==> config.mk <==
export PLATFORM = asap7
export DESIGN_NAME = fp_mul_pipe
export DESIGN_NICKNAME = d
export VERILOG_FILES = /design/src/rtl/fp_mul_pipe.sv
export SDC_FILE = /design/constraint.sdc
export NUM_CORES = 2
export LEC_CHECK = 0
export ABC_CLOCK_PERIOD_IN_PS = 1770
export BUFFER_PORTS_ARGS = -buffer_cell BUFx2_ASAP7_75t_R
export CAP_MARGIN = 20
export CORE_UTILIZATION = 50
export CORNER = WC
export CTS_CLUSTER_SIZE = 30
export DETAILED_ROUTE_END_ITERATION = 7
export HOLD_SLACK_MARGIN = 15.0
export MAX_ROUTING_LAYER = M5
export PLACE_DENSITY_LB_ADDON = 0.12
export SYNTH_ARGS = -nofsm -noshare
export SYNTH_HDL_FRONTEND = slang
export SYNTH_SLANG_ARGS = --single-unit
==> constraint.sdc <==
# times in ps, capacitances in fF
create_clock -name clk -period 1770 [get_ports clk]
set_input_delay 354 -clock clk [delete_from_list [all_inputs] [get_ports clk]]
set_output_delay 354 -clock clk [all_outputs]
set_load 10 [all_outputs]
==> src/rtl/fp_mul_pipe.sv <==
// Three-stage pipelined IEEE-754 multiplier (unpack / normalize / round-pack) with a global stall.
// Define FPMUL_ROUND_EN for round-to-nearest-even; otherwise the fraction is truncated.
module fp_mul_pipe #(
    parameter int EXPONENT_WIDTH = 8,
    parameter int MANTISSA_WIDTH = 23
) (
    input  logic                                   clk,
    input  logic                                   rst,
    input  logic                                   in_valid,
    output logic                                   in_ready,
    input  logic [EXPONENT_WIDTH+MANTISSA_WIDTH:0] flp_a,
    input  logic [EXPONENT_WIDTH+MANTISSA_WIDTH:0] flp_b,
    output logic                                   out_valid,
    input  logic                                   out_ready,
    output logic [EXPONENT_WIDTH+MANTISSA_WIDTH:0] out_result,
    output logic [3:0]                             out_flags
);
    localparam int E  = EXPONENT_WIDTH;
    localparam int M  = MANTISSA_WIDTH;
    localparam int W  = E + M + 1;
    localparam int XW = E + 2;
    localparam int PW = 2 * M + 2;
    localparam logic signed [XW-1:0] BIAS    = XW'((1 << (E - 1)) - 1);
    localparam logic signed [XW-1:0] EXP_MAX = XW'((1 << E) - 1);
    localparam logic signed [XW-1:0] EXP_ONE = XW'(1);
    localparam logic signed [XW-1:0] EXP_ZERO = '0;

    logic en;

    // Stage 1 registers
    logic                 s1_valid_q, s1_sign_q, s1_inv_q, s1_inf_q, s1_zero_q;
    logic signed [XW-1:0] s1_exp_q;
    logic [PW-1:0]        s1_prod_q;
    // Stage 2 registers
    logic                 s2_valid_q, s2_sign_q, s2_inv_q, s2_inf_q, s2_zero_q, s2_g_q, s2_s_q;
    logic signed [XW-1:0] s2_exp_q;
    logic [M-1:0]         s2_frac_q;
    // Output registers
    logic                 out_valid_q;
    logic [W-1:0]         out_result_q;
    logic [3:0]           out_flags_q;

    // S1 combinational
    logic [E-1:0]         a_exp, b_exp;
    logic [M-1:0]         a_frac, b_frac;
    logic                 a_zero, b_zero, a_inf, b_inf, a_nan, b_nan;
    logic                 s1_sign_d, s1_inv_d, s1_inf_d, s1_zero_d;
    logic signed [XW-1:0] s1_exp_d;
    logic [PW-1:0]        s1_prod_d;

    assign en       = !out_valid_q || out_ready;
    assign in_ready = en;

    always_comb begin
        a_exp     = flp_a[W-2:M];
        b_exp     = flp_b[W-2:M];
        a_frac    = flp_a[M-1:0];
        b_frac    = flp_b[M-1:0];
        a_zero    = (a_exp == '0);
        b_zero    = (b_exp == '0);
        a_inf     = (&a_exp) && (a_frac == '0);
        b_inf     = (&b_exp) && (b_frac == '0);
        a_nan     = (&a_exp) && (|a_frac);
        b_nan     = (&b_exp) && (|b_frac);
        s1_sign_d = flp_a[W-1] ^ flp_b[W-1];
        s1_inv_d  = a_nan || b_nan || (a_inf && b_zero) || (a_zero && b_inf);
        s1_inf_d  = a_inf || b_inf;
        s1_zero_d = a_zero || b_zero;
        s1_exp_d  = XW'({2'b00, a_exp}) + XW'({2'b00, b_exp});
        s1_prod_d = PW'({1'b1, a_frac}) * PW'({1'b1, b_frac});
    end

    // S2 combinational
    logic                 s2_g_d, s2_s_d;
    logic [M-1:0]         s2_frac_d;
    logic signed [XW-1:0] s2_exp_d;

    always_comb begin
        if (s1_prod_q[PW-1]) begin
            s2_frac_d = s1_prod_q[2*M:M+1];
            s2_g_d    = s1_prod_q[M];
            s2_s_d    = |s1_prod_q[M-1:0];
            s2_exp_d  = s1_exp_q + EXP_ONE;
        end else begin
            s2_frac_d = s1_prod_q[2*M-1:M];
            s2_g_d    = s1_prod_q[M-1];
            s2_s_d    = |s1_prod_q[M-2:0];
            s2_exp_d  = s1_exp_q;
        end
    end

    // S3 combinational
    logic                 round_up;
    logic [M:0]           frac_rnd;
    logic [M-1:0]         frac_fin;
    logic signed [XW-1:0] exp_fin;
    logic [W-1:0]         out_result_d;
    logic [3:0]           out_flags_d;

    always_comb begin
`ifdef FPMUL_ROUND_EN
        round_up = s2_g_q && (s2_s_q || s2_frac_q[0]);
`else
        round_up = 1'b0;
`endif
        frac_rnd = {1'b0, s2_frac_q} + (M + 1)'(round_up);
        exp_fin  = s2_exp_q - BIAS;
        frac_fin = frac_rnd[M-1:0];
        if (frac_rnd[M]) begin
            frac_fin = '0;
            exp_fin  = exp_fin + EXP_ONE;
        end
        out_flags_d = 4'b0000;
        if (s2_inv_q) begin
            out_result_d   = {1'b0, {E{1'b1}}, 1'b1, {(M-1){1'b0}}};
            out_flags_d[3] = 1'b1;
        end else if (s2_inf_q) begin
            out_result_d = {s2_sign_q, {E{1'b1}}, {M{1'b0}}};
        end else if (s2_zero_q) begin
            out_result_d = {s2_sign_q, {(W-1){1'b0}}};
        end else if (exp_fin >= EXP_MAX) begin
            out_result_d = {s2_sign_q, {E{1'b1}}, {M{1'b0}}};
            out_flags_d  = 4'b0101;
        end else if (exp_fin <= EXP_ZERO) begin
            out_result_d = {s2_sign_q, {(W-1){1'b0}}};
            out_flags_d  = 4'b0011;
        end else begin
            out_result_d   = {s2_sign_q, exp_fin[E-1:0], frac_fin};
            out_flags_d[0] = s2_g_q || s2_s_q;
        end
    end

    always_ff @(posedge clk or posedge rst) begin
        if (rst) begin
            s1_valid_q   <= 1'b0;
            s1_sign_q    <= 1'b0;
            s1_inv_q     <= 1'b0;
            s1_inf_q     <= 1'b0;
            s1_zero_q    <= 1'b0;
            s1_exp_q     <= '0;
            s1_prod_q    <= '0;
            s2_valid_q   <= 1'b0;
            s2_sign_q    <= 1'b0;
            s2_inv_q     <= 1'b0;
            s2_inf_q     <= 1'b0;
            s2_zero_q    <= 1'b0;
            s2_g_q       <= 1'b0;
            s2_s_q       <= 1'b0;
            s2_exp_q     <= '0;
            s2_frac_q    <= '0;
            out_valid_q  <= 1'b0;
            out_result_q <= '0;
            out_flags_q  <= '0;
        end else if (en) begin
            s1_valid_q   <= in_valid;
            s1_sign_q    <= s1_sign_d;
            s1_inv_q     <= s1_inv_d;
            s1_inf_q     <= s1_inf_d;
            s1_zero_q    <= s1_zero_d;
            s1_exp_q     <= s1_exp_d;
            s1_prod_q    <= s1_prod_d;
            s2_valid_q   <= s1_valid_q;
            s2_sign_q    <= s1_sign_q;
            s2_inv_q     <= s1_inv_q;
            s2_inf_q     <= s1_inf_q;
            s2_zero_q    <= s1_zero_q;
            s2_g_q       <= s2_g_d;
            s2_s_q       <= s2_s_d;
            s2_exp_q     <= s2_exp_d;
            s2_frac_q    <= s2_frac_d;
            out_valid_q  <= s2_valid_q;
            out_result_q <= out_result_d;
            out_flags_q  <= out_flags_d;
        end
    end

    assign out_valid  = out_valid_q;
    assign out_result = out_result_q;
    assign out_flags  = out_flags_q;
endmodule

==> flow_metrics.env <==
export IMPL_min_period_over_period_pct=94.6
export IMPL_status="finished clean"
export IMPL_yosys_area_share_simple_pct=23.8
export IMPL_fp_row_count=99
export IMPL_grt_pass1_wl_microns=12500
export IMPL_cp_max_fo=17
export IMPL_io_pins=106
export IMPL_r2r_slack_ps=1074
export IMPL_cts_resized=0
export IMPL_synthXorXnorAreaFrac_pct=9.69
export IMPL_dpl_cell_area_sq_um=379
export IMPL_synthAdderAreaFrac_pct=28.4
export IMPL_wl_m2_microns=2900
export IMPL_diodes=0
export IMPL_final_antenna_net_count=0
export IMPL_clock_fmax_mhz=598
export IMPL_htree_levels=4
export IMPL_drive_gt1_share_pct=35.4
export IMPL_crit_family="adder cells"
export IMPL_gp_congestion=0.668
export IMPL_syn_area_per_cell_sq_um=0.113
export IMPL_viasPerCell=6.63
export IMPL_finalSetupViolations=0
export IMPL_period_needed_ps=1674
export IMPL_synth_top_cell_area_share_pct=26.8
export IMPL_initial_core_util_pct=50.6
export IMPL_crit_chain="BUFx2 -> AND2x2 -> FAx1 -> INVx1 -> FAx1 -> INVx1 -> FAx1 -> INVx1 -> FAx1 -> INVx1 -> FAx1 -> INVx1 -> FAx1 -> INVx1 -> FAx1 -> XNOR2x2 -> OR4x1 -> AO21x1 -> OA211x2 -> OA31x2 -> OA211x2 -> OA21x2 -> XNOR2x2 -> AO21x1"
export IMPL_netlist_instances=3232
export IMPL_root_buffer="BUFx8"
export IMPL_hp_class="reg -> reg"
export IMPL_end_kind="register"
export IMPL_crit_type="in -> reg"
export IMPL_postCtsHoldBufs=0
export IMPL_grtUsageTotal_pct=15.0
export IMPL_cp_depth=24
export IMPL_cp_num_buf_inv=7
export IMPL_wl_m4_microns=837
export IMPL_grt_max_degree=110
export IMPL_post_synth_top_area_cell="FAx1"
export IMPL_die_width_microns=29.0
export IMPL_cts_buffers=17
export IMPL_wl_microns=7680
export IMPL_start_kind="input pin"
export IMPL_routed_top_layer="M5"
export IMPL_cts_clk_slew_worst_paths_ps=17
export IMPL_coreArea_sq_um=720
export IMPL_skew_ps=9.80
export IMPL_r2r_start="out_valid"
export IMPL_cts_sinks=139
export IMPL_dr_pass1_iters=4
export IMPL_cts_tree="done"
export IMPL_grt_overflow=0
export IMPL_maxSlewViolCount=0
export IMPL_clockBufferDepth=2
export IMPL_cp_startpoint="flp_a[15]"
export IMPL_post_route_cell_area_sq_um=386
export IMPL_io_buffer_count=105
export IMPL_synth_area_sq_um=364
export IMPL_die_h_microns=29.0
export IMPL_worstSkewPairLatency_ps=114
export IMPL_nets=3937
export IMPL_rsz0062_at_grt="false"
export IMPL_vias=24192
export IMPL_die_area_sq_um=841
export IMPL_wl_m3_microns=3840
export IMPL_area_growth_pct=5.90
export IMPL_cts_setup_buffers=0
export IMPL_tightestPinTransition_ps=265
export IMPL_arrival_ps=1742
export IMPL_place_hpwl_microns=6440
export IMPL_grt_pass1_vias=23807
export IMPL_r2r_end="s1_prod_q[46]"
export IMPL_cp_common_cell="FAx1"
export IMPL_yosys_warnings=1
export IMPL_cpPeakStageDelay_ps=139
export IMPL_relSlewSlack_pct=17.1
export IMPL_drc=0
export IMPL_r2r_cells=7
export IMPL_synth_compound_area_share_pct=9.30
export IMPL_finalHoldViolCount=0
export IMPL_yosys_register_bits=139
export IMPL_synth_seq_area_share_pct=14.5
export IMPL_drtIter0Drc=660
export IMPL_routedWlPerCell_microns=2.10
export IMPL_synth_cell_types=40
export IMPL_crit_slowest_cell="FAx1"
export IMPL_maxCapViolations=0
export IMPL_crit_end="s1_prod_q[32]"
export IMPL_synth_comb_area_leader="adder cells"
export IMPL_netlist_top_cells_area="FAx1 27%, DFFASRHQNx1 14%, AND2x2 14%, INVx1 11%, XNOR2x2 5.9%"
export IMPL_cp_required_ps=1839
## layer usage
metal / up-vias / global-route usage (%)
M6: 0 / -
M1: 8555 / -
M3: 1426 / 23.5
M4: 93 / 2.84
M7: - / -
M2: 14118 / 28.4
M5: 0 / 1.42
## worst reg2reg max path: stages (launching register included)
cell	delay, ps
DFFASRHQNx1	97
NOR2x1	22
BUFx2	101
INVx4	107
BUFx5	166
AND2x2	100
AO22x1	45
NOR3x1	22
## flip-flops by register name, summed over array words and instances (netlist names)
name / flops
out_flags: 4
out_result: 32
out_valid: 1
s1_exp_q: 9
s1_inf_q: 1
s1_inv_q: 1
s1_prod_q: 48
s1_sign_q: 1
s1_valid_q: 1
s1_zero_q: 1
s2_exp_q: 10
s2_frac_q: 23
s2_g_q: 1
s2_inf_q: 1
s2_inv_q: 1
s2_s_q: 1
s2_sign_q: 1
s2_valid_q: 1
s2_zero_q: 1
## final cells by class
type	count	area, sq um
multi-input cells	2027	260
tie cells	139	6.08
inverters	879	38.5
flip-flops and latches	139	52.7
fillers	4030	334
repair buffers	188	15.1
well taps	248	7.23
clock inverters	10	0.787
clock buffers	21	6.04
## synth_stat cells
library cell,number
OR2x2,39
OR4x1,17
XOR2x2,83
INVx1,879
AO21x1,101
XNOR2x2,134
MAJx2,46
NAND2x2,1
AO33x2,2
OA221x2,1
NAND2x1,156
TIEHIx1,1
AO31x2,1
AO32x1,25
BUFx2,183
OA211x2,47
NOR2x1,82
OA21x2,53
AND3x1,53
AO211x2,1
AOI21x1,27
OA22x2,4
FAx1,478
NAND3x1,3
AO22x1,3
DFFASRHQNx1,139
OA31x2,3
AO221x1,10
OR3x1,23
BUFx6f,3
AND2x2,570
OAI22x1,2
AOI22x1,8
NOR3x1,5
OR5x1,10
AOI211x1,2
AND5x1,6
OAI21x1,19
XNOR2x1,3
AND4x1,9
## layout by cell type, fill, tap and decap left out, types with 5 or more instances in the layout
cell / instances
AO21x1: 101
OR2x2: 39
AND2x2: 570
BUFx6f: 8
AND3x1: 53
OR3x1: 23
XNOR2x2: 134
BUFx5: 5
OR4x1: 17
XOR2x2: 83
TIEHIx1: 139
BUFx2: 159
OA211x2: 47
BUFx16f: 16
DFFASRHQNx1: 139
AO221x1: 10
OAI21x1: 19
INVx1: 877
MAJx2: 46
AOI21x1: 27
BUFx3: 15
AOI22x1: 8
AO32x1: 25
FAx1: 478
OA21x2: 53
INVx3: 7
AND4x1: 9
NOR3x1: 5
NAND2x1: 156
OR5x1: 10
NOR2x1: 82
AND5x1: 6
## through the flow
| step | worst slack, ps | cells | hold slack, ps | setup TNS (ps) | utilization (%) |
|---|---|---|---|---|---|
| floorplan | 74.3 | 3370 | 77.1 | 0 | - |
| global placement | -8.01 | 3619 | 80.3 | -30.1 | 52.6 |
| detailed placement | -13.5 | 3619 | 82.2 | -52.4 | 52.6 |
| CTS | 96.7 | 3650 | 82.3 | 0 | 53.5 |
| global route | 9.30 | 3651 | 85.9 | 0 | 53.6 |
| finish | 96.5 | 3651 | 81.8 | 0 | 53.6 |
## worst min path at each step
stage | start | to | slack (ps) | cells past startpoint
floorplan | s2_valid_q | out_valid | 77 | 1
global placement | s2_valid_q | out_valid | 80 | 1
detailed placement | s2_valid_q | out_valid | 82 | 1
CTS | out_result[31] | out_result[31] | 82 | 1
global route | s1_sign_q | s2_sign_q | 86 | 1
finish | s1_sign_q | s2_sign_q | 82 | 1
## logic make-up after synthesis
family	count (synthesis)
XOR/XNOR	220
buffers and inverters	1065
other	1
flip-flops	139
AND/OR/NAND/NOR	974
adder cells (fa/ha/maj)	524
AO/OA/AOI/OAI	309
Power is not shown: default switching activity piles up to over one toggle a cycle in this logic, so the estimate is an artifact.
